The PDK used here is IHP SG13G2 with a modified .lib file: the timing, capacitance and power values were changed, while the .lef, .gds and wire RC files are unchanged. All results below are for the modified .lib, and differ from what the original PDK gives.

**src/rtl/fp_dot_accum_ctrl_if.sv**
```systemverilog
// ---------------------------------------------------------------------------
// fp_dot_accum_ctrl_if
// Groups the stream, adder and result signals of the dot-product sequencer.
//   start/vec_len        : run request and element count
//   in_valid/in_data     : product stream in; in_ready back to the producer
//   add_a/add_b          : operands to the shared combinational float adder
//   add_result           : adder sum returned to the sequencer
//   busy/done/sum        : run status and final dot-product result
//   elem_cnt             : elements accepted in the current run
// master: the environment (multiplier stage, adder, consumer).
// slave : the sequencer itself.
// ---------------------------------------------------------------------------
interface fp_dot_accum_ctrl_if #(
  parameter int LEN_W = 8
);
  logic             start;
  logic [LEN_W-1:0] vec_len;
  logic             in_valid;
  logic [31:0]      in_data;
  logic             in_ready;
  logic [31:0]      add_a;
  logic [31:0]      add_b;
  logic [31:0]      add_result;
  logic             busy;
  logic             done;
  logic [31:0]      sum;
  logic [LEN_W-1:0] elem_cnt;

  modport master (
    output start, vec_len, in_valid, in_data, add_result,
    input  in_ready, add_a, add_b, busy, done, sum, elem_cnt
  );

  modport slave (
    input  start, vec_len, in_valid, in_data, add_result,
    output in_ready, add_a, add_b, busy, done, sum, elem_cnt
  );
endinterface

```
**src/rtl/fp_dot_accum_ctrl.sv**
```systemverilog
// ---------------------------------------------------------------------------
// fp_dot_accum_ctrl
// Streams float32 products into an external combinational float adder and
// accumulates them into a dot-product sum over a programmed vector length.
// Ports:
//   clk : clock
//   rst : synchronous, active-high reset
//   bus : fp_dot_accum_ctrl_if.slave (stream in, adder operands/result,
//         busy/done/sum/elem_cnt status)
// The adder assumes an implied leading 1, so zero operands never reach it:
// zero products are skipped, and a zero accumulator is replaced by the
// incoming product instead of being added to it.
// ---------------------------------------------------------------------------
module fp_dot_accum_ctrl #(
  parameter int LEN_W = 8
) (
  input logic                clk,
  input logic                rst,
  fp_dot_accum_ctrl_if.slave bus
);

  typedef enum logic [1:0] {
    IDLE   = 2'd0,
    ACCUM  = 2'd1,
    FINISH = 2'd2
  } state_t;

  state_t           state_q, state_d;
  logic [31:0]      acc_q;
  logic [31:0]      sum_q;
  logic             acc_empty_q;
  logic [LEN_W-1:0] len_q;
  logic [LEN_W-1:0] cnt_q;

  logic             xfer;
  logic             last;
  logic             in_zero;
  logic             acc_zero;
  logic [31:0]      acc_new;

  // Sign bit ignored: +0 and -0 are both zeros for the adder's purposes.
  assign in_zero  = (bus.in_data[30:0] == 31'd0);
  assign acc_zero = (acc_q[30:0] == 31'd0);
  assign last     = (cnt_q == len_q - LEN_W'(1));

  // Accumulator candidate for this transfer: skip zeros, bypass-load into an
  // empty or cancelled accumulator, otherwise take the adder sum.
  always_comb begin
    if (in_zero)                      acc_new = acc_q;
    else if (acc_empty_q || acc_zero) acc_new = bus.in_data;
    else                              acc_new = bus.add_result;
  end

  // Next-state logic.
  always_comb begin
    // NOTE: every variable gets a default before the case so no path leaves
    // it unassigned; otherwise synthesis infers a latch.
    state_d = state_q;
    xfer    = 1'b0;
    case (state_q)
      IDLE: begin
        if (bus.start) state_d = (bus.vec_len == '0) ? FINISH : ACCUM;
      end
      ACCUM: begin
        if (bus.in_valid) begin
          xfer = 1'b1;
          if (last) state_d = FINISH;
        end
      end
      FINISH:  state_d = IDLE;
      default: state_d = IDLE;
    endcase
  end

  always_ff @(posedge clk) begin
    // NOTE: clocked state uses non-blocking assignments so every register
    // samples pre-edge values regardless of statement order.
    if (rst) state_q <= IDLE;
    else     state_q <= state_d;
  end

  always_ff @(posedge clk) begin
    if (rst) begin
      acc_q       <= 32'h0;
      acc_empty_q <= 1'b1;
      len_q       <= '0;
      cnt_q       <= '0;
      sum_q       <= 32'h0;
    end else begin
      if (state_q == IDLE && bus.start) begin
        if (bus.vec_len != '0) begin
          len_q       <= bus.vec_len;
          acc_q       <= 32'h0;
          acc_empty_q <= 1'b1;
          cnt_q       <= '0;
        end else begin
          sum_q <= 32'h0;
        end
      end
      if (xfer) begin
        cnt_q <= cnt_q + LEN_W'(1);
        if (!in_zero) begin
          acc_q       <= acc_new;
          acc_empty_q <= 1'b0;
        end
        if (last) sum_q <= acc_new;
      end
    end
  end

  // in_ready depends on state only so the producer never sees a
  // combinational path from its own valid.
  assign bus.in_ready = (state_q == ACCUM);
  assign bus.busy     = (state_q != IDLE);
  assign bus.done     = (state_q == FINISH);
  assign bus.add_a    = acc_q;
  assign bus.add_b    = bus.in_data;
  assign bus.sum      = sum_q;
  assign bus.elem_cnt = cnt_q;

endmodule
```
**src/flat_wrapper.sv**
```systemverilog
// flat-port wrapper written by rule: the top's interface ports become plain ports
module fp_dot_accum_ctrl_flat 
#(
  parameter int LEN_W = 8
)
  (clk, rst, bus_start, bus_vec_len, bus_in_valid, bus_in_data, bus_add_result, bus_in_ready, bus_add_a, bus_add_b, bus_busy, bus_done, bus_sum, bus_elem_cnt);
  fp_dot_accum_ctrl_if #(.LEN_W(LEN_W)) bus_i ();
  input logic clk;
  input logic rst;
  input wire logic [$bits(bus_i.start)-1:0] bus_start;
  input wire logic [$bits(bus_i.vec_len)-1:0] bus_vec_len;
  input wire logic [$bits(bus_i.in_valid)-1:0] bus_in_valid;
  input wire logic [$bits(bus_i.in_data)-1:0] bus_in_data;
  input wire logic [$bits(bus_i.add_result)-1:0] bus_add_result;
  output wire logic [$bits(bus_i.in_ready)-1:0] bus_in_ready;
  output wire logic [$bits(bus_i.add_a)-1:0] bus_add_a;
  output wire logic [$bits(bus_i.add_b)-1:0] bus_add_b;
  output wire logic [$bits(bus_i.busy)-1:0] bus_busy;
  output wire logic [$bits(bus_i.done)-1:0] bus_done;
  output wire logic [$bits(bus_i.sum)-1:0] bus_sum;
  output wire logic [$bits(bus_i.elem_cnt)-1:0] bus_elem_cnt;
  assign bus_i.start = bus_start;
  assign bus_i.vec_len = bus_vec_len;
  assign bus_i.in_valid = bus_in_valid;
  assign bus_i.in_data = bus_in_data;
  assign bus_i.add_result = bus_add_result;
  assign bus_in_ready = bus_i.in_ready;
  assign bus_add_a = bus_i.add_a;
  assign bus_add_b = bus_i.add_b;
  assign bus_busy = bus_i.busy;
  assign bus_done = bus_i.done;
  assign bus_sum = bus_i.sum;
  assign bus_elem_cnt = bus_i.elem_cnt;
  fp_dot_accum_ctrl #(.LEN_W(LEN_W)) u_core (.clk(clk), .rst(rst), .bus(bus_i));
endmodule
```
**config.mk**
```make
export PLATFORM = ihp-sg13g2
export DESIGN_NAME = fp_dot_accum_ctrl_flat
export DESIGN_NICKNAME = d
export VERILOG_FILES = /design/src/rtl/fp_dot_accum_ctrl_if.sv /design/src/rtl/fp_dot_accum_ctrl.sv /design/src/flat_wrapper.sv
export SDC_FILE = /design/constraint.sdc
export NUM_CORES = 1
export LEC_CHECK = 0
export ABC_AREA = 1
export BUFFER_PORTS_ARGS = -buffer_cell sg13g2_buf_1
export CAP_MARGIN = 20
export CORE_ASPECT_RATIO = 1.4
export CORE_MARGIN = 25
export CORE_UTILIZATION = 49
export CTS_CLUSTER_SIZE = 8
export DETAILED_ROUTE_END_ITERATION = 10
export LIB_FILES = /design/modified/sg13g2_stdcell_typ_1p20V_25C.lib
export PLACE_DENSITY_LB_ADDON = 0.25
export SYNTH_ARGS = -nofsm -noshare
export SYNTH_HDL_FRONTEND = slang
export SYNTH_SLANG_ARGS = --single-unit
```
**constraint.sdc**
```tcl
create_clock -name clk -period 1.7 [get_ports clk]
set_clock_uncertainty 0.05 [all_clocks]
set_input_delay 0.085 -clock clk [delete_from_list [all_inputs] [get_ports clk]]
set_output_delay 0.085 -clock clk [all_outputs]
set_load 0.005 [all_outputs]
```
**ihp-sg13g2_excerpts/config.mk**
```make
# Excerpt of ihp-sg13g2/config.mk
# A value set with ?= is a default, which the design's own settings replace.
export DONT_USE_CELLS += \
sg13g2_lgcp_1 \
sg13g2_sighold \
sg13g2_slgcp_1 \
sg13g2_dfrbp_2
export CORE_MARGIN ?= 17.5
export PLACE_DENSITY ?= 0.65
export MIN_ROUTING_LAYER    ?= Metal2
export MAX_ROUTING_LAYER    ?= Metal5
```
**ihp-sg13g2_excerpts/tech.lef**
```lef
# Excerpt of ihp-sg13g2/lef/sg13g2_tech.lef
LAYER Metal2
  TYPE ROUTING ;
  DIRECTION VERTICAL ;
  PITCH 0.48 ;
  WIDTH 0.20 ;
END Metal2
LAYER Metal3
  TYPE ROUTING ;
  DIRECTION HORIZONTAL ;
  PITCH 0.42 ;
  WIDTH 0.20 ;
END Metal3
LAYER Metal4
  TYPE ROUTING ;
  DIRECTION VERTICAL ;
  PITCH 0.48 ;
  WIDTH 0.20 ;
END Metal4
LAYER Metal5
  TYPE ROUTING ;
  DIRECTION HORIZONTAL ;
  PITCH 0.42 ;
  WIDTH 0.20 ;
END Metal5
# Excerpt of ihp-sg13g2/lef/sg13g2_stdcell.lef
SITE CoreSite
  CLASS CORE ;
  SIZE 0.48 BY 3.78 ;
END CoreSite
```
**ihp-sg13g2_excerpts/setRC.tcl**
```tcl
# Excerpt of ihp-sg13g2/setRC.tcl
# kohm/um and pF/um, for estimates until the routed wires are extracted.
set_layer_rc -layer Metal2 -resistance 2.53519E-03 -capacitance 1.69121E-04
set_layer_rc -layer Metal3 -resistance 1.54329E-03 -capacitance 1.82832E-04
set_layer_rc -layer Metal4 -resistance 6.31424E-04 -capacitance 1.66454E-04
set_layer_rc -layer Metal5 -resistance 6.84051E-04 -capacitance 8.57431E-05
set_wire_rc -signal -resistance 2.07259E-03 -capacitance 1.73072E-04
set_wire_rc -clock -resistance 2.48603E-03 -capacitance 1.44812E-04
```
**ihp-sg13g2_excerpts/modified/cells.lib**
```liberty
/* modified .lib (not the original values) */
/* Excerpt of the modified library that the flow read. Cells: for some kinds of gate, the type with
   the most total area after synthesis of the first run. Some cells of the worst setup path after
   layout of the first run are included. Some of that path's arcs have their delay table, with only
   the index points near the path's slews and loads. The other tables are samples, cut to their
   first index points. Everything else is left out. */
/* /design/modified/sg13g2_stdcell_typ_1p20V_25C.lib (modified) */
library (sg13g2_stdcell_typ_1p20V_25C) {
  delay_model : table_lookup;
  capacitive_load_unit (1,pf);
  leakage_power_unit : "1pW";
  time_unit : "1ns";
  voltage_unit : "1V";
  nom_voltage : 1.2;
  power_lut_template (POWER_7x7ds1) {
    variable_1 : input_transition_time;
    variable_2 : total_output_net_capacitance;
  }
  lu_table_template (TIMING_DELAY_7x7ds1) {
    variable_1 : input_net_transition;
    variable_2 : total_output_net_capacitance;
  }
  power_lut_template (passive_POWER_7x1ds1) {
    variable_1 : input_transition_time;
  }
  cell (sg13g2_a21oi_1) {
    area : 9.072;
    cell_leakage_power : 233.533;
    pin (Y) {
      direction : "output";
      function : "!((A1*A2)+B1)";
      timing () {
        related_pin : "A1";
        timing_sense : negative_unate;
        timing_type : combinational;
        cell_rise (TIMING_DELAY_7x7ds1) {
          index_1 ("0.0186, 0.0966");
          index_2 ("0.001, 0.0234, 0.039");
          values ( \
            "0.0652052, 0.248397, 0.373543", \
            "0.10098, 0.293515, 0.41925" \
          );
        }
      }
    }
    pin (A1) {
      direction : "input";
      capacitance : 0.00316462;
    }
    pin (A2) {
      direction : "input";
      capacitance : 0.00320196;
    }
    pin (B1) {
      direction : "input";
      capacitance : 0.0030222;
    }
  }
  cell (sg13g2_and2_1) {
    area : 9.072;
    cell_leakage_power : 220.176;
    pin (X) {
      direction : "output";
      function : "(A*B)";
      timing () {
        related_pin : "A";
        timing_sense : positive_unate;
        timing_type : combinational;
        cell_rise (TIMING_DELAY_7x7ds1) {
          index_1 ("0.0186, 0.0966, 0.174");
          index_2 ("0.001, 0.0234");
          values ( \
            "0.0649715, 0.13238", \
            "0.0965175, 0.16488", \
            "0.117219, 0.186391" \
          );
        }
      }
    }
    pin (A) {
      direction : "input";
      capacitance : 0.00261884;
    }
    pin (B) {
      direction : "input";
      capacitance : 0.0026122;
    }
  }
  cell (sg13g2_buf_1) {
    area : 7.2576;
    cell_leakage_power : 180.92;
    pin (X) {
      direction : "output";
      function : "A";
    }
    pin (A) {
      direction : "input";
      capacitance : 0.00269343;
    }
  }
  cell (sg13g2_buf_4) {
    area : 14.5152;
    pin (X) {
      direction : "output";
      function : "A";
      timing () {
        related_pin : "A";
        timing_sense : positive_unate;
        timing_type : combinational;
        cell_fall (TIMING_DELAY_7x7ds1) {
          index_1 ("0.0186, 0.0966, 0.174");
          index_2 ("0.001, 0.0936, 0.156");
          values ( \
            "0.0786802, 0.159574, 0.204194", \
            "0.125805, 0.207969, 0.252787", \
            "0.156901, 0.241694, 0.286472" \
          );
        }
      }
    }
    pin (A) {
      direction : "input";
      capacitance : 0.00440556;
    }
  }
  cell (sg13g2_dfrbpq_1) {
    area : 48.9888;
    cell_leakage_power : 1327.34;
    pin (Q) {
      direction : "output";
      function : "IQ";
    }
    pin (CLK) {
      direction : "input";
      capacitance : 0.00246502;
      internal_power () {
        rise_power (passive_POWER_7x1ds1) {
          index_1 ("0.0186, 0.0966, 0.174");
          values ( \
            "0.00961072, 0.00927463, 0.0092976" \
          );
        }
      }
    }
    pin (D) {
      direction : "input";
      capacitance : 0.00126346;
    }
    pin (RESET_B) {
      direction : "input";
      capacitance : 0.00452713;
    }
    ff (IQ,IQN) {
      clear : "RESET_B'";
      clocked_on : "CLK";
      next_state : "D";
    }
  }
  cell (sg13g2_dfrbpq_2) {
    area : 50.8032;
    pin (Q) {
      direction : "output";
      function : "IQ";
      timing () {
        related_pin : "CLK";
        timing_sense : non_unate;
        timing_type : rising_edge;
        cell_fall (TIMING_DELAY_7x7ds1) {
          index_1 ("0.0186, 0.0966");
          index_2 ("0.001, 0.0468");
          values ( \
            "0.143445, 0.197085", \
            "0.175761, 0.22934" \
          );
        }
      }
    }
    pin (CLK) {
      direction : "input";
      capacitance : 0.00247336;
    }
    pin (D) {
      direction : "input";
      capacitance : 0.00126672;
    }
    pin (RESET_B) {
      direction : "input";
      capacitance : 0.00456634;
    }
    ff (IQ,IQN) {
      clear : "RESET_B'";
      clocked_on : "CLK";
      next_state : "D";
    }
  }
  cell (sg13g2_inv_1) {
    area : 5.4432;
    cell_leakage_power : 166.328;
    pin (Y) {
      direction : "output";
      function : "!(A)";
      timing () {
        related_pin : "A";
        timing_sense : negative_unate;
        timing_type : combinational;
        cell_rise (TIMING_DELAY_7x7ds1) {
          index_1 ("0.0186, 0.0966");
          index_2 ("0.001, 0.0234, 0.039");
          values ( \
            "0.0250889, 0.103574, 0.156327", \
            "0.0485967, 0.155402, 0.210257" \
          );
        }
      }
    }
    pin (A) {
      direction : "input";
      capacitance : 0.0025807;
    }
  }
  cell (sg13g2_nand2_1) {
    area : 7.2576;
    cell_leakage_power : 123.493;
    pin (Y) {
      direction : "output";
      function : "!(A*B)";
      internal_power () {
        related_pin : "B";
        rise_power (POWER_7x7ds1) {
          index_1 ("0.0186, 0.0966");
          index_2 ("0.001, 0.0234");
          values ( \
            "0.00182224, 0.00196007", \
            "0.00167973, 0.0018329" \
          );
        }
      }
    }
    pin (A) {
      direction : "input";
      capacitance : 0.00328996;
    }
    pin (B) {
      direction : "input";
      capacitance : 0.00339506;
    }
  }
  cell (sg13g2_nand3_1) {
    area : 9.072;
    pin (Y) {
      direction : "output";
      function : "!(A*B*C)";
      timing () {
        related_pin : "B";
        timing_sense : negative_unate;
        timing_type : combinational;
        cell_fall (TIMING_DELAY_7x7ds1) {
          index_1 ("0.0186, 0.0966, 0.174");
          index_2 ("0.001, 0.0234, 0.039");
          values ( \
            "0.0623783, 0.220712, 0.329523", \
            "0.0927821, 0.260986, 0.370346", \
            "0.112831, 0.297895, 0.409164" \
          );
        }
      }
    }
    pin (A) {
      direction : "input";
      capacitance : 0.00328294;
    }
    pin (B) {
      direction : "input";
      capacitance : 0.00343082;
    }
    pin (C) {
      direction : "input";
      capacitance : 0.00339625;
    }
  }
  cell (sg13g2_nand4_1) {
    area : 10.8864;
    pin (Y) {
      direction : "output";
      function : "!(A*B*C*D)";
      timing () {
        related_pin : "A";
        timing_sense : negative_unate;
        timing_type : combinational;
        cell_fall (TIMING_DELAY_7x7ds1) {
          index_1 ("0.0966, 0.174, 0.3294");
          index_2 ("0.001, 0.0234");
          values ( \
            "0.097442, 0.315316", \
            "0.118993, 0.354212", \
            "0.149836, 0.424504" \
          );
        }
      }
    }
    pin (A) {
      direction : "input";
      capacitance : 0.00327297;
    }
    pin (B) {
      direction : "input";
      capacitance : 0.00343179;
    }
    pin (C) {
      direction : "input";
      capacitance : 0.00345314;
    }
    pin (D) {
      direction : "input";
      capacitance : 0.00341925;
    }
  }
  cell (sg13g2_nor2_1) {
    area : 7.2576;
    cell_leakage_power : 182.432;
    pin (Y) {
      direction : "output";
      function : "!(A+B)";
      internal_power () {
        related_pin : "B";
        rise_power (POWER_7x7ds1) {
          index_1 ("0.0186, 0.0966, 0.174");
          index_2 ("0.001, 0.0234");
          values ( \
            "0.00199674, 0.00237021", \
            "0.00192217, 0.00214379", \
            "0.00205991, 0.00212402" \
          );
        }
      }
    }
    pin (A) {
      direction : "input";
      capacitance : 0.00307109;
    }
    pin (B) {
      direction : "input";
      capacitance : 0.00294825;
    }
  }
  cell (sg13g2_nor2_2) {
    area : 10.8864;
    pin (Y) {
      direction : "output";
      function : "!(A+B)";
      timing () {
        related_pin : "A";
        timing_sense : negative_unate;
        timing_type : combinational;
        cell_rise (TIMING_DELAY_7x7ds1) {
          index_1 ("0.0186, 0.0966, 0.174");
          index_2 ("0.001, 0.0234, 0.039");
          values ( \
            "0.0476675, 0.128506, 0.183388", \
            "0.075901, 0.165647, 0.221492", \
            "0.0902544, 0.194483, 0.253586" \
          );
        }
      }
    }
    pin (A) {
      direction : "input";
      capacitance : 0.00586135;
    }
    pin (B) {
      direction : "input";
      capacitance : 0.00566036;
    }
  }
  cell (sg13g2_o21ai_1) {
    area : 9.072;
    cell_leakage_power : 239.35;
    pin (Y) {
      direction : "output";
      function : "!((A1+A2)*B1)";
      timing () {
        related_pin : "A1";
        timing_sense : negative_unate;
        timing_type : combinational;
        cell_rise (TIMING_DELAY_7x7ds1) {
          index_1 ("0.0186, 0.0966");
          index_2 ("0.001, 0.0234");
          values ( \
            "0.0862255, 0.288479", \
            "0.122999, 0.330281" \
          );
        }
      }
    }
    pin (A1) {
      direction : "input";
      capacitance : 0.00300068;
    }
    pin (A2) {
      direction : "input";
      capacitance : 0.00297313;
    }
    pin (B1) {
      direction : "input";
      capacitance : 0.00285657;
    }
  }
  cell (sg13g2_or2_1) {
    area : 9.072;
    cell_leakage_power : 152.81;
    pin (X) {
      direction : "output";
      function : "(A+B)";
      timing () {
        related_pin : "A";
        timing_sense : positive_unate;
        timing_type : combinational;
        cell_rise (TIMING_DELAY_7x7ds1) {
          index_1 ("0.0186, 0.0966");
          index_2 ("0.001, 0.0234");
          values ( \
            "0.05073, 0.110107", \
            "0.0841774, 0.144025" \
          );
        }
      }
    }
    pin (A) {
      direction : "input";
      capacitance : 0.00239469;
    }
    pin (B) {
      direction : "input";
      capacitance : 0.00222821;
    }
  }
  cell (sg13g2_tiehi) {
    area : 7.2576;
    cell_leakage_power : 74.3246;
    pin (L_HI) {
      direction : "output";
      function : "1";
    }
  }
  cell (sg13g2_xnor2_1) {
    area : 14.5152;
    cell_leakage_power : 262.935;
    pin (Y) {
      direction : "output";
      function : "!(A^B)";
      timing () {
        related_pin : "B";
        timing_sense : non_unate;
        timing_type : combinational;
        cell_rise (TIMING_DELAY_7x7ds1) {
          index_1 ("0.0186, 0.0966");
          index_2 ("0.001, 0.0234");
          values ( \
            "0.0381834, 0.14597", \
            "0.0611057, 0.175141" \
          );
        }
      }
    }
    pin (A) {
      direction : "input";
      capacitance : 0.00573423;
    }
    pin (B) {
      direction : "input";
      capacitance : 0.00519008;
    }
  }
}
```
Results with the modified .lib:
# After elaboration in Yosys (flattened, before gate mapping)
# Cells that the tools add are included.
[word_totals]
memories = 0
ram_bits = 0
latchBits = 0
output_inout_bits = 107
mem_bits_ro = 0
ff_bits = 83
[op_classes]
n_reduce_logical = 13
bitwise = 0
mul = 0
n_eq_ne = 6
shift = 0
mux = 24
div = 0
addsub = 2
n_lt_le_gt_ge = 0
[ops]
columns = ["operator", "count"]
rows = [
  ["$mux W32", 10],
  ["$logic_not A31 Y1", 2],
  ["$mux W8", 3],
  ["$add A8 B1 Y8 const B", 1],
  ["$eq A8 B8 Y1", 1],
  ["$logic_not A8 Y1", 1],
  ["$mux W2", 4],
  ["$reduce_bool A8 Y1", 1],
  ["$sub A8 B1 Y8 const B", 1],
  ["$mux W1", 6],
  ["$reduce_bool A2 Y1", 3],
  ["$ne A2 B2 Y1 const B", 2],
  ["$pmux W2 S2", 1],
  ["$reduce_and A2 Y1", 2],
  ["$reduce_and A3 Y1", 1],
  ["$eq A2 B1 Y1 const B", 1],
  ["$eq A2 B2 Y1 const B", 1],
  ["$logic_not A2 Y1", 1],
  ["$ne A2 B1 Y1 const B", 1],
  ["$logic_and A1 B1 Y1", 1],
  ["$logic_or A1 B1 Y1", 1],
]

# Longest topological paths before layout
# Gate-level depths: netlist of the first run.
[depth]
ltp_word = 6
depth_mapped = 16

# Worst setup path after synthesis of the first run
# No wires, ideal clock.
[synth_timing]
kind = "flip-flop to flip-flop"
start = "register u_core.len_q[1]"
end = "register u_core.sum_q[30], in the netlist u_core.bus.sum[30]"
stages_incl_launch_ff = 11
n_path_buf = 1
required_time_ns = 1.548
setup_slack_ns = 0.046
setup_time_ns = 0.102
t_arrival_ns = 1.502
period_less_slack_ns = 1.654
path_cell_list = "dfrbpq_1 -> nor2_2 -> nand4_1 -> nor3_2 -> nor2b_2 -> nand2_1 -> nand2_2 -> nor3_2 -> buf_8 -> nand2_2 -> nor2b_1"
[synth_via]
elab_chain_len = 4
[synth_lines]
columns = ["element", "line_no", "text"]
rows = [
  ["start, declared", "fp_dot_accum_ctrl.sv:32", "logic [LEN_W-1:0] len_q;"],
  ["start signal, assigned", "fp_dot_accum_ctrl.sv:92", "len_q <= bus.vec_len;"],
  ["$sub A8 B1 Y8", "fp_dot_accum_ctrl.sv:44", "assign last = (cnt_q == len_q - LEN_W'(1));"],
  ["$eq A8 B8 Y1", "fp_dot_accum_ctrl.sv:44", ""],
  ["$mux W32", "fp_dot_accum_ctrl.sv:106", "if (last) sum_q <= acc_new;"],
  ["$mux W32", "fp_dot_accum_ctrl.sv:100", "if (xfer) begin"],
  ["end signal, assigned", "fp_dot_accum_ctrl.sv:106", ""],
  ["end, declared", "fp_dot_accum_ctrl.sv:30", "logic [31:0] sum_q;"],
]
# No other way between the ends.
# A chain may end at the register's enable or synchronous reset.

# Worst setup path after layout of the first run
[layout_timing]
start = "register u_core.len_q[0]"
end = "register u_core.sum_q[29], in the netlist u_core.bus.sum[29]"
# The elaborated chain is that of the path after synthesis.

# Use of the excerpt's cells after synthesis of the first run
[synth_cell_usage]
columns = ["cell", "count", "total_area_um2"]
rows = [
  ["dfrbpq_1", 83, 4066.1],
  ["nand2_1", 224, 1625.7],
  ["nor2_1", 106, 769.3],
  ["buf_1", 67, 486.3],
  ["a21oi_1", 43, 390.1],
  ["nand3_1", 33, 299.4],
  ["inv_1", 36, 196.0],
  ["xnor2_1", 10, 145.2],
  ["o21ai_1", 15, 136.1],
  ["buf_4", 8, 116.1],
  ["and2_1", 5, 45.4],
  ["nor2_2", 3, 32.7],
  ["nand4_1", 1, 10.9],
  ["or2_1", 1, 9.1],
  ["tiehi", 1, 7.3],
  ["other types (11)", 165, 1643.6],
  ["all cells", 801, 9979.0],
]

# Slew, load and delay along the final worst setup path of the first run
# Extracted parasitics: loads include the wires, and delays are computed at the effective capacitance, not at the whole load.
[layout_launch]
kind = "flip-flop to flip-flop"
launch_clk_at_ns = 0.4177
[layout_arcs]
columns = ["cell", "arc", "edge_in_out", "input_wire_delay_ns", "input_transition_ns", "load_pF", "arc_delay_ns", "out_arrival_ns"]
rows = [
  ["dfrbpq_2", "CLK -> Q", "rise -> fall", 0.0000, 0.0401, 0.0146, 0.1682, 0.5859],
  ["nor2_2", "A -> Y", "fall -> rise", 0.0002, 0.0304, 0.0187, 0.1166, 0.7027],
  ["nand4_1", "A -> Y", "rise -> fall", 0.0003, 0.1121, 0.0076, 0.1665, 0.8695],
  ["buf_4", "A -> X", "fall -> fall", 0.0001, 0.1468, 0.0229, 0.1657, 1.0353],
  ["xnor2_1", "B -> Y", "fall -> fall", 0.0002, 0.0450, 0.0067, 0.0861, 1.1215],
  ["xnor2_1", "B -> Y", "fall -> rise", 0.0001, 0.0495, 0.0102, 0.0925, 1.2141],
  ["nor2b_2", "B_N -> Y", "rise -> rise", 0.0001, 0.0945, 0.0125, 0.1809, 1.3951],
  ["nand3_1", "B -> Y", "rise -> fall", 0.0003, 0.0942, 0.0049, 0.1211, 1.5165],
  ["buf_4", "A -> X", "fall -> fall", 0.0000, 0.0822, 0.0597, 0.1682, 1.6848],
  ["buf_8", "A -> X", "fall -> fall", 0.0007, 0.0761, 0.0296, 0.1267, 1.8122],
  ["nand2_1", "A -> Y", "fall -> rise", 0.0004, 0.0350, 0.0053, 0.0473, 1.8598],
  ["nand2_1", "A -> Y", "rise -> fall", 0.0001, 0.0522, 0.0132, 0.1116, 1.9714],
  ["nor2b_1", "A -> Y", "fall -> rise", 0.0003, 0.1134, 0.0020, 0.0817, 2.0534],
]
[layout_path_end]
t_arrival_ns = 2.0534
required_time_ns = 1.9593
setup_slack_ns = -0.0942

Results with the modified .lib:
==> run summary, run 1 <==
Non-Filler Instances - 1211
DR DRC count - 0
Max Fanout on Critical Path - 7
Ys Warns - 1
Simple logic cell fraction of the synthesized area - 41.82%
Initial antenna violation count - 0
Netlist cell types - 26
CTS tree - built
WL per Instance - 25.22 µm
Peak Freq - 0.5574 GHz
Top area cells in the synthesized netlist - dfrbpq_1 41%, nand2_1 16%, nor2_1 7.7%
XOR/XNOR Fraction of Synth Area - 1.745%
Layout Utilization - 72.97%
# Taps - 0
Max-fanout violation count - 1
Worst Max-Slew Pin Slew - 0.3876 ns
First-pass GRT wire length - 43790 µm
# setup viols final - 32
Worst-path clk slew - 0.04 ns
Die width - 170.6 µm
Most frequent cell after synthesis - nand2_1
Nets - 1276
Number of routed nets with antenna violations - 0
Status - complete, but fails checks
Final period utilization - 105.5%
PortBufs - 182
Startpoint types - register
Cells after Synth - 801
Setup crit end kind - register
Die Footprint - 37340 µm²
Final Worst Setup Slack - -0.09415 ns
Slew margin rel. - 84.54%
Min-Delay Path Class - input pin to register
Leak - 682.4 nW
Largest family of logic cells by synthesized area - simple AND/OR/NAND/NOR gates
Clk Latency, worst-skew pair - 0.42 ns
Via density - 5.315
Number of synthesized register bits - 83
Site Rows - 44
Area Overhead vs Synth - 45.95%
Share of cells above drive strength 1 - 14.53%
Count of final max-slew check failures - 0
Total grt overflow - 0
Yosys top cell by area - dfrbpq_1
Chip height - 218.9 µm
VDD IR max - 0.01089 V
Compound-Gate Fraction of Synth Area - 6.216%
GR Util Metal2 - 29.47%
Clock Tree Buf Depth - 2
Critical path required time - 1.96 ns
RSZ-0062 raised after global routing - yes
Post-synthesis cell area - 9979 µm²
H-tree lvl count - 4
Metal4 Use GR - 0.4057%
Top-area cell type share of the netlist area - 40.75%
First-pass DRT Iterations - 4
Place WS - -0.1810 ns
Sequential fraction of the synthesis area - 40.75%
Multiplexer share of the synthesized area - 0%
Largest net degree at the start of global routing - 17
Vias - 6436
Power density over the cells - 338.5 nW/µm²
CP max stage cell - nor2b_2
TritonCTS Buffers - 17
TritonCTS Sinks - 83
Vias in the first global route - 5995
Routed WL - 30540 µm
Top_reg_cell synth - dfrbpq_1
Failing checks - max-fanout violations, negative setup slack
Routability cong. - 0.5753
CP cell instances - nor2_2 -> nand4_1 -> buf_4 -> xnor2_1 -> xnor2_1 -> nor2b_2 -> nand3_1 -> buf_4 -> buf_8 -> nand2_1 -> nand2_1 -> nor2b_1
Dpl hpwl - 24930 µm
Placeable core area - 19960 µm²
DR iter-0 viols - 460
Worst EP arrival - 2.05 ns
Setup TNS - -2.147 ns
Synth cell count leaders - 224 x nand2_1, 106 x nor2_1, 83 x dfrbpq_1
GR peak layer - Metal2
Min Tclk post-route - 1.794 ns
CTS root buf - buf_8
Total of max-cap violations - 0
Hold Vio Cnt, Final - 0
Io pins - 183
DP Cell Count - 1164
Worst path max stage delay - 0.18 ns
Ant diodes - 0
GR Layer Usage Metal3 - 14.35%
Starting Density - 50.00%
Synth Area per Inst - 12.46 µm²
GRT Total Usage - 10.65%
Setup CP Type - register to register
[logic make-up (layout without fill, tap and decap cells)]
logic type,after synthesis,in the layout
AND/OR/NAND/NOR,519,519
buffers and inverters,120,448
flip-flops,83,83
AO/OA/AOI/OAI,66,66
XOR/XNOR,12,12
other,1,83
[layout by cell type (no fill, tap or decap), types with 9 or more instances in the layout]
cell type / count
buf_16: 21
nand2_2: 45
dfrbpq_1: 79
nor2_1: 70
xnor2_1: 10
nor2b_1: 63
a21oi_1: 41
buf_1: 316
o21ai_1: 15
nor2_2: 39
buf_4: 9
dlygate4sd3_1: 10
nand2_1: 190
tiehi: 83
nor3_1: 53
inv_1: 46
buf_8: 28
buf_2: 15
nand3_1: 33
nor4_1: 9
[worst max-delay path, delay by kind of cell, from the launching register on]
family | cells | cell delay (ns)
buf+inv | 3 | 0.47
flops | 1 | 0.17
xor+xnor | 2 | 0.18
simple gates | 7 | 0.83
[registers in the layout (all words and copies together) (netlist names)]
register / flops
u_core.bus.add_a: 32
u_core.acc_empty_q: 1
u_core.bus.sum: 32
u_core.bus.elem_cnt: 8
u_core.len_q: 8
u_core.state_q: 2
[metal layers]
metal | vias up | wire length [µm]
Metal1 | 3319 | -
Metal2 | 2850 | 17230
Metal3 | 267 | 11510
Metal4 | 0 | 1792
Metal5 | - | 0
[repair_timing]
action                     CTS  global route
pin swaps                    5            19
hold buffers                10             0
setup endpoints to repair   63            81
hold endpoints to repair    10             0
setup buffers                2             5
gates resized for setup     45            73
[worst paths after layout]
kind	endpoint	cells after the start	startpoint	slack, ns
setup / recovery	u_core.bus.sum[29]	12	u_core.len_q[0]	-0.09
hold reg to reg	u_core.len_q[6]	2	u_core.len_q[6]	0.29
setup reg to reg	u_core.bus.sum[29]	12	u_core.len_q[0]	-0.09
hold / removal	u_core.bus.add_a[3]	7	bus_add_result[3]	0.04
[power breakdown]
part,internal [mW],switching [mW]
sequential,2.36,0.0250
combinational,0.315,0.509
clock,1.04,0.687
total,3.71,1.22
[per-stage QoR]
stage,power [mW],hold slack [ns],cell area (µm²)
2_1_floorplan,2.773,0.1737,10570
3_3_place_gp,3.072,0.2466,12920
3_5_place_dp,3.082,0.2632,12920
4_1_cts,4.846,0.03451,14180
5_1_grt,5.096,0.04774,14560
6_report,4.930,0.04181,14560
[cell type report]
class,count,area [µm²]
fill,987,5394
multi-input combinational,597,5280
inverter,36,201.4
clock buffer,17,749.3
clock inverter,13,70.76
tie,83,602.4
sequential,83,4073
timing repair buffer,382,3587
(Power assumes the default switching activity.)
==> inputs of run 2 (changes only) <==
--- a/config.mk
+++ b/config.mk
@@ -10,7 +10,7 @@
 export CAP_MARGIN = 20
 export CORE_ASPECT_RATIO = 1.4
 export CORE_MARGIN = 25
-export CORE_UTILIZATION = 49
+export CORE_UTILIZATION = 44
 export CTS_CLUSTER_SIZE = 8
 export DETAILED_ROUTE_END_ITERATION = 10
 export LIB_FILES = /design/modified/sg13g2_stdcell_typ_1p20V_25C.lib
Results with the modified .lib:
==> run 2 against run 1 <==
- the flow still finishes with violations (max-fanout violations, negative setup slack)
- core utilization shrank 5.8 points
- setup slack lost 0.074 ns
- sequential share of layout area shrank 0.44 points
- sequential power is essentially flat
- wire length shrank 2.8%
- cell count is essentially flat
- design area grew 1.6%
- flip-flop and latch count is the same
- critical path depth grew 1
- highest routed layer unchanged
==> run summary, run 2 (synthesis results as in run 1) <==
Slew margin rel. - 88.86% (was 84.54%)
Dpl hpwl - 24090 µm (was 24930 µm)
Metal2 wire length - 16110 µm (was 17230 µm)
Power Total - 4.948 mW (was 4.930 mW)
Hold slack - 0.02800 ns (was 0.04181 ns)
Count of final max-slew check failures - 0 (unchanged)
Vias - 6243 (was 6436)
Failing checks - max-fanout violations, negative setup slack (unchanged)
CTS tree - built (unchanged)
Fillcell total - 1213 (was 987)
Peak Freq - 0.5352 GHz (was 0.5574 GHz)
CTS root buf - buf_8 (unchanged)
Place WS - -0.2180 ns (was -0.1810 ns)
Ant diodes - 0 (unchanged)
Startpoint types - register (unchanged)
Hold depth - 7 (unchanged)
Min Tclk post-route - 1.868 ns (was 1.794 ns)
Worst EP arrival - 2.12 ns (was 2.05 ns)
Routability cong. - 0.5956 (was 0.5753)
WL Metal3 - 12170 µm (was 11510 µm)
TritonCTS Sinks - 83 (unchanged)
WL per Instance - 24.48 µm (was 25.22 µm)
Via density - 5.151 (was 5.315)
Critical path required time - 1.95 ns (was 1.96 ns)
Share of cells above drive strength 1 - 18.32% (was 14.53%)
Clk Latency, worst-skew pair - 0.42 ns (about the same)
Final Worst Setup Slack - -0.1685 ns (was -0.09415 ns)
VDD IR max - 0.01552 V (was 0.01089 V)
Max Fanout on Critical Path - 3 (was 7)
Setup crit end kind - register (unchanged)
Register area - 4073 µm² (unchanged)
Leak - 818.9 nW (was 682.4 nW)
Clock Tree Buf Depth - 2 (unchanged)
Status - complete, but fails checks (unchanged)
Total grt overflow - 0 (unchanged)
DR iter-0 viols - 372 (was 460)
# Taps - 0 (unchanged)
Worst Max-Slew Pin Slew - 0.2793 ns (was 0.3876 ns)
First-pass GRT wire length - 43070 µm (was 43790 µm)
Routed WL - 29670 µm (was 30540 µm)
Max-fanout violation count - 1 (unchanged)
TritonCTS Buffers - 17 (unchanged)
Starting Density - 45.29% (was 50.00%)
Vias in the first global route - 6056 (was 5995)
Number of routed nets with antenna violations - 0 (unchanged)
Final period utilization - 109.9% (was 105.5%)
Worst-path clk slew - 0.04 ns (about the same)
Total of max-cap violations - 0 (unchanged)
Setup CP Type - register to register (unchanged)
RSZ-0062 raised after global routing - yes (unchanged)
Min-Delay Path Class - input pin to register (unchanged)
Hold Vio Cnt, Final - 0 (unchanged)
Chip height - 228.2 µm (was 218.9 µm)
DR DRC count - 0 (unchanged)
Placeable core area - 22030 µm² (was 19960 µm²)
Placement Cell Area - 12770 µm² (was 12920 µm²)
Non-Filler Instances - 1212 (was 1211)
Power density over the cells - 334.4 nW/µm² (was 338.5 nW/µm²)
GRT Total Usage - 9.635% (was 10.65%)
Site Rows - 46 (was 44)
First-pass DRT Iterations - 4 (unchanged)
# setup viols final - 34 (was 32)
Area Overhead vs Synth - 48.25% (was 45.95%)
Die Footprint - 40450 µm² (was 37340 µm²)
Most common cell after layout, fill and taps aside - buf_1 (unchanged)
DR WL Metal4 - 1384 µm (was 1792 µm)
Cell area after layout - 14790 µm² (was 14560 µm²)
Most frequent cells in the layout - 314 x buf_1, 166 x nand2_1, 83 x tiehi (was 316 x buf_1, 190 x nand2_1, 83 x tiehi)
H-tree lvl count - 4 (unchanged)
Footprint of the multi-input gates - 5496 µm² (was 5280 µm²)
Nets - 1277 (was 1276)
Worst reg-to-reg path cell count - 13 (was 12)
Largest net degree at the start of global routing - 17 (unchanged)
DP Cell Count - 1159 (was 1164)
Initial antenna violation count - 0 (unchanged)
Io pins - 183 (unchanged)
Die width - 177.3 µm (was 170.6 µm)
PortBufs - 182 (unchanged)
run 2: cell type report:
cell class / instances / share of cell area (%)
multi-input combinational: 597 / 37.15
sequential: 83 / 27.53
timing repair buffer: 383 / 24.38
clock buffer: 17 / 5.065
tie: 83 / 4.072
inverter: 36 / 1.325
clock inverter: 13 / 0.4783
run 2: report_power, final:
group          total, mW  switching, mW  internal [mW]
Clock               1.73          0.692           1.04
Combinational      0.837          0.514          0.323
Sequential          2.38         0.0233           2.36
run 2: stage by stage:
| step | setup TNS, ns | util (%) |
|---|---|---|
| global placement | -4.958 | 57.96 |
| global route | -9.928 | 67.14 |
| floorplan | 0 | - |
| detailed placement | -6.607 | 57.96 |
| finish | -3.297 | 67.14 |
| CTS | -3.167 | 63.96 |
run 2: critical path: stages, from the launching register on:
cell	delay (ns)
dfrbpq_2	0.16
nor2_2	0.10
nand4_1	0.15
buf_4	0.15
nor3_2	0.12
buf_1	0.14
nor3_2	0.05
nor2_2	0.09
nand3_1	0.18
buf_2	0.18
buf_2	0.12
nand2_1	0.05
nand2_1	0.10
nor2b_1	0.10
run 2: per-layer routing:
| layer | share of wire (%) | global-route usage [%] |
|---|---|---|
| Metal3 | 41 | 14.05 |
| Metal5 | 0 | 0 |
| Metal2 | 54 | 25.52 |
| Metal4 | 4.7 | 0.2542 |
run 2: what timing repair did:
| item | CTS | global route |
|---|---|---|
| endpoints found under the setup margin | 61 | 69 |
| setup buffers | 8 | 8 |
| pin swaps | 8 | 37 |
| endpoints found under the hold margin | 13 | 0 |
| gates resized for setup | 47 | 119 |
| hold buffers | 10 | 0 |
run 2: path summary, 6_finish.rpt:
kind                                         from                  end  slack [ns]
worst max-delay path              u_core.len_q[1]   u_core.bus.sum[26]       -0.17
worst min-delay path            bus_add_result[4]  u_core.bus.add_a[4]        0.03
worst max register to register    u_core.len_q[1]   u_core.bus.sum[26]       -0.17
worst min register to register    u_core.len_q[7]      u_core.len_q[7]        0.27
==> inputs of run 3 (changes only) <==
--- a/config.mk
+++ b/config.mk
@@ -8,13 +8,16 @@
 export ABC_AREA = 1
 export BUFFER_PORTS_ARGS = -buffer_cell sg13g2_buf_1
 export CAP_MARGIN = 20
+export CELL_PAD_IN_SITES_DETAIL_PLACEMENT = 0
+export CELL_PAD_IN_SITES_GLOBAL_PLACEMENT = 1
 export CORE_ASPECT_RATIO = 1.4
 export CORE_MARGIN = 25
-export CORE_UTILIZATION = 44
-export CTS_CLUSTER_SIZE = 8
+export CORE_UTILIZATION = 36
+export CTS_CLUSTER_SIZE = 5
 export DETAILED_ROUTE_END_ITERATION = 10
 export LIB_FILES = /design/modified/sg13g2_stdcell_typ_1p20V_25C.lib
 export PLACE_DENSITY_LB_ADDON = 0.25
+export RECOVER_POWER = 50
 export SYNTH_ARGS = -nofsm -noshare
 export SYNTH_HDL_FRONTEND = slang
 export SYNTH_SLANG_ARGS = --single-unit
Results with the modified .lib:
==> run 3 against run 2 <==
- the run still ends with max-fanout violations, negative setup slack unresolved
- clock-buffer cell count unchanged
- critical path depth stayed put
- critical path type unchanged
- maximum frequency shrank 0.30%
- first-iteration DRC count down 31%
- critical endpoint unchanged
- die area grew 16%
- wire length up 4.2%
- total power is 0.63% lower
- largest power group unchanged
==> run summary, run 3 (synthesis results as in run 1) <==
Placement Cell Area - 12980 µm² (was 12770 µm²)
Worst path max stage delay - 0.20 ns (was 0.18 ns)
Setup crit end kind - register (unchanged)
Worst Max-Slew Pin Slew - 0.3552 ns (was 0.2793 ns)
Status - complete, but fails checks (unchanged)
Power density over the cells - 331.0 nW/µm² (was 334.4 nW/µm²)
Worst EP arrival - 2.13 ns (was 2.12 ns)
DR DRC count - 0 (unchanged)
Routability cong. - 0.5567 (was 0.5956)
Fillcell total - 1677 (was 1213)
RSZ-0062 raised after global routing - yes (unchanged)
DR iter-0 viols - 256 (was 372)
Worst-path clk slew - 0.04 ns (about the same)
Layout Utilization - 54.97% (was 67.14%)
Final period utilization - 110.2% (was 109.9%)
Most frequent cells in the layout - 325 x buf_1, 150 x nand2_1, 85 x nand2_2 (was 314 x buf_1, 166 x nand2_1, 83 x tiehi)
Vias in the first global route - 6298 (was 6056)
Setup CP Type - register to register (unchanged)
Area Overhead vs Synth - 48.84% (was 48.25%)
Vias - 6127 (was 6243)
Die width - 190.7 µm (was 177.3 µm)
Top cell by count, worst path - nor2_2
VDD IR max - 0.006540 V (was 0.01552 V)
Die Footprint - 47100 µm² (was 40450 µm²)
Slew margin rel. - 85.83% (was 88.86%)
Starting Density - 36.93% (was 45.29%)
Io pins - 183 (unchanged)
Peak Freq - 0.5336 GHz (was 0.5352 GHz)
Number of routed nets with antenna violations - 0 (unchanged)
Max Fanout on Critical Path - 6 (was 3)
Min-Delay Path Class - input pin to register (unchanged)
CP cell instances - nor2_2 -> nand4_1 -> buf_4 -> nor2_2 -> nand2_2 -> nor2b_2 -> nor2_2 -> nand3_1 -> buf_8 -> buf_2 -> nand2_1 -> nand2_2 -> nor2b_1 (was nor2_2 -> nand4_1 -> buf_4 -> nor3_2 -> buf_1 -> nor3_2 -> nor2_2 -> nand3_1 -> buf_2 -> buf_2 -> nand2_1 -> nand2_1 -> nor2b_1)
Register area - 4075 µm² (was 4073 µm²)
H-tree lvl count - 4 (unchanged)
Max-fanout violation count - 1 (unchanged)
Startpoint types - register (unchanged)
Share of cells above drive strength 1 - 19.14% (was 18.32%)
Nets - 1298 (was 1277)
TritonCTS Sinks - 83 (unchanged)
WL per Instance - 25.06 µm (was 24.48 µm)
Failing checks - max-fanout violations, negative setup slack (unchanged)
TritonCTS Buffers - 17 (unchanged)
Count of final max-slew check failures - 0 (unchanged)
Most common cell after layout, fill and taps aside - buf_1 (unchanged)
Power Total - 4.917 mW (was 4.948 mW)
# setup viols final - 32 (was 34)
Ant diodes - 0 (unchanged)
GRT Total Usage - 8.726% (was 9.635%)
Dpl hpwl - 25890 µm (was 24090 µm)
Clk Latency, worst-skew pair - 0.42 ns (about the same)
Leak - 1194 nW (was 818.9 nW)
Final Worst Setup Slack - -0.1742 ns (was -0.1685 ns)
Cell area after layout - 14850 µm² (was 14790 µm²)
Critical path required time - 1.96 ns (was 1.95 ns)
Clock Tree Buf Depth - 2 (unchanged)
CTS tree - built (unchanged)
Via density - 4.969 (was 5.151)
Min Tclk post-route - 1.874 ns (was 1.868 ns)
Site Rows - 51 (was 46)
Placeable core area - 27020 µm² (was 22030 µm²)
Largest net degree at the start of global routing - 17 (unchanged)
First-pass GRT wire length - 45500 µm (was 43070 µm)
PortBufs - 182 (unchanged)
Hold Vio Cnt, Final - 0 (unchanged)
CP max stage cell - nand3_1 (unchanged)
# Taps - 0 (unchanged)
First-pass DRT Iterations - 4 (unchanged)
Chip height - 247.0 µm (was 228.2 µm)
Footprint of the multi-input gates - 5469 µm² (was 5496 µm²)
Total of max-cap violations - 0 (unchanged)
Routed WL - 30900 µm (was 29670 µm)
Total grt overflow - 0 (unchanged)
Initial antenna violation count - 0 (unchanged)
CTS root buf - buf_8 (unchanged)
[run 3: final timing paths]
path / startpoint / to / slack [ns] / depth (start not counted)
worst max-delay path: u_core.len_q[1] / u_core.bus.sum[26] / -0.17 / 13
worst min-delay path: bus_add_result[0] / u_core.bus.add_a[0] / 0.02 / 7
worst max register to register: u_core.len_q[1] / u_core.bus.sum[26] / -0.17 / 13
worst min register to register: u_core.len_q[7] / u_core.len_q[7] / 0.27 / 2
[run 3: cell type report]
type	instances	area share [%]
sequential	83	27.44
timing repair buffer	404	24.84
inverter	36	1.332
clock inverter	13	0.4764
multi-input combinational	597	36.82
tie	83	4.056
clock buffer	17	5.045
[run 3: metal layers]
layer	wire length [µm]	up-vias	part of all wire, %	global-route usage, %
Metal5	0	-	0	0
Metal4	661	0	2.1	0.1402
Metal3	12610	73	41	12.93
Metal2	17630	2695	57	22.88
Metal1	-	3359	-	-
[run 3: critical path: cells and delay by family, from the launching register on]
family                 cells  cell delay, ns
buffers and inverters      3            0.48
AND/OR/NAND/NOR           10            1.07
flip-flops                 1            0.17
[run 3: per-stage QoR]
| stage | setup slack (ns) | hold WS (ns) | instances | TNS, ns |
|---|---|---|---|---|
| after floorplan | 0.04605 | 0.1737 | 883 | 0 |
| after global placement | -0.3065 | 0.2465 | 1184 | -15.42 |
| after detailed placement | -0.3539 | 0.2613 | 1184 | -16.59 |
| after CTS | -0.1764 | 0.02221 | 1230 | -4.838 |
| after global routing | -0.3129 | 0.03567 | 1233 | -9.715 |
| final | -0.1742 | 0.01886 | 1233 | -4.739 |
[run 3: timing repair]
| item | CTS | global route |
|---|---|---|
| cloned | 0 | 0 |
| setup endpoints to repair | 53 | 70 |
| hold buffers | 10 | 0 |
| setup buffers | 6 | 5 |
| pin swaps | 7 | 35 |
| resized for setup | 63 | 103 |
| hold endpoints to repair | 14 | 0 |
[run 3: report_power, final]
group / total, mW / internal, mW / switching [mW]
clock network: 1.73 / 1.04 / 0.694
logic: 0.804 / 0.300 / 0.504
registers: 2.38 / 2.36 / 0.0240
total: 4.92 / 3.69 / 1.22
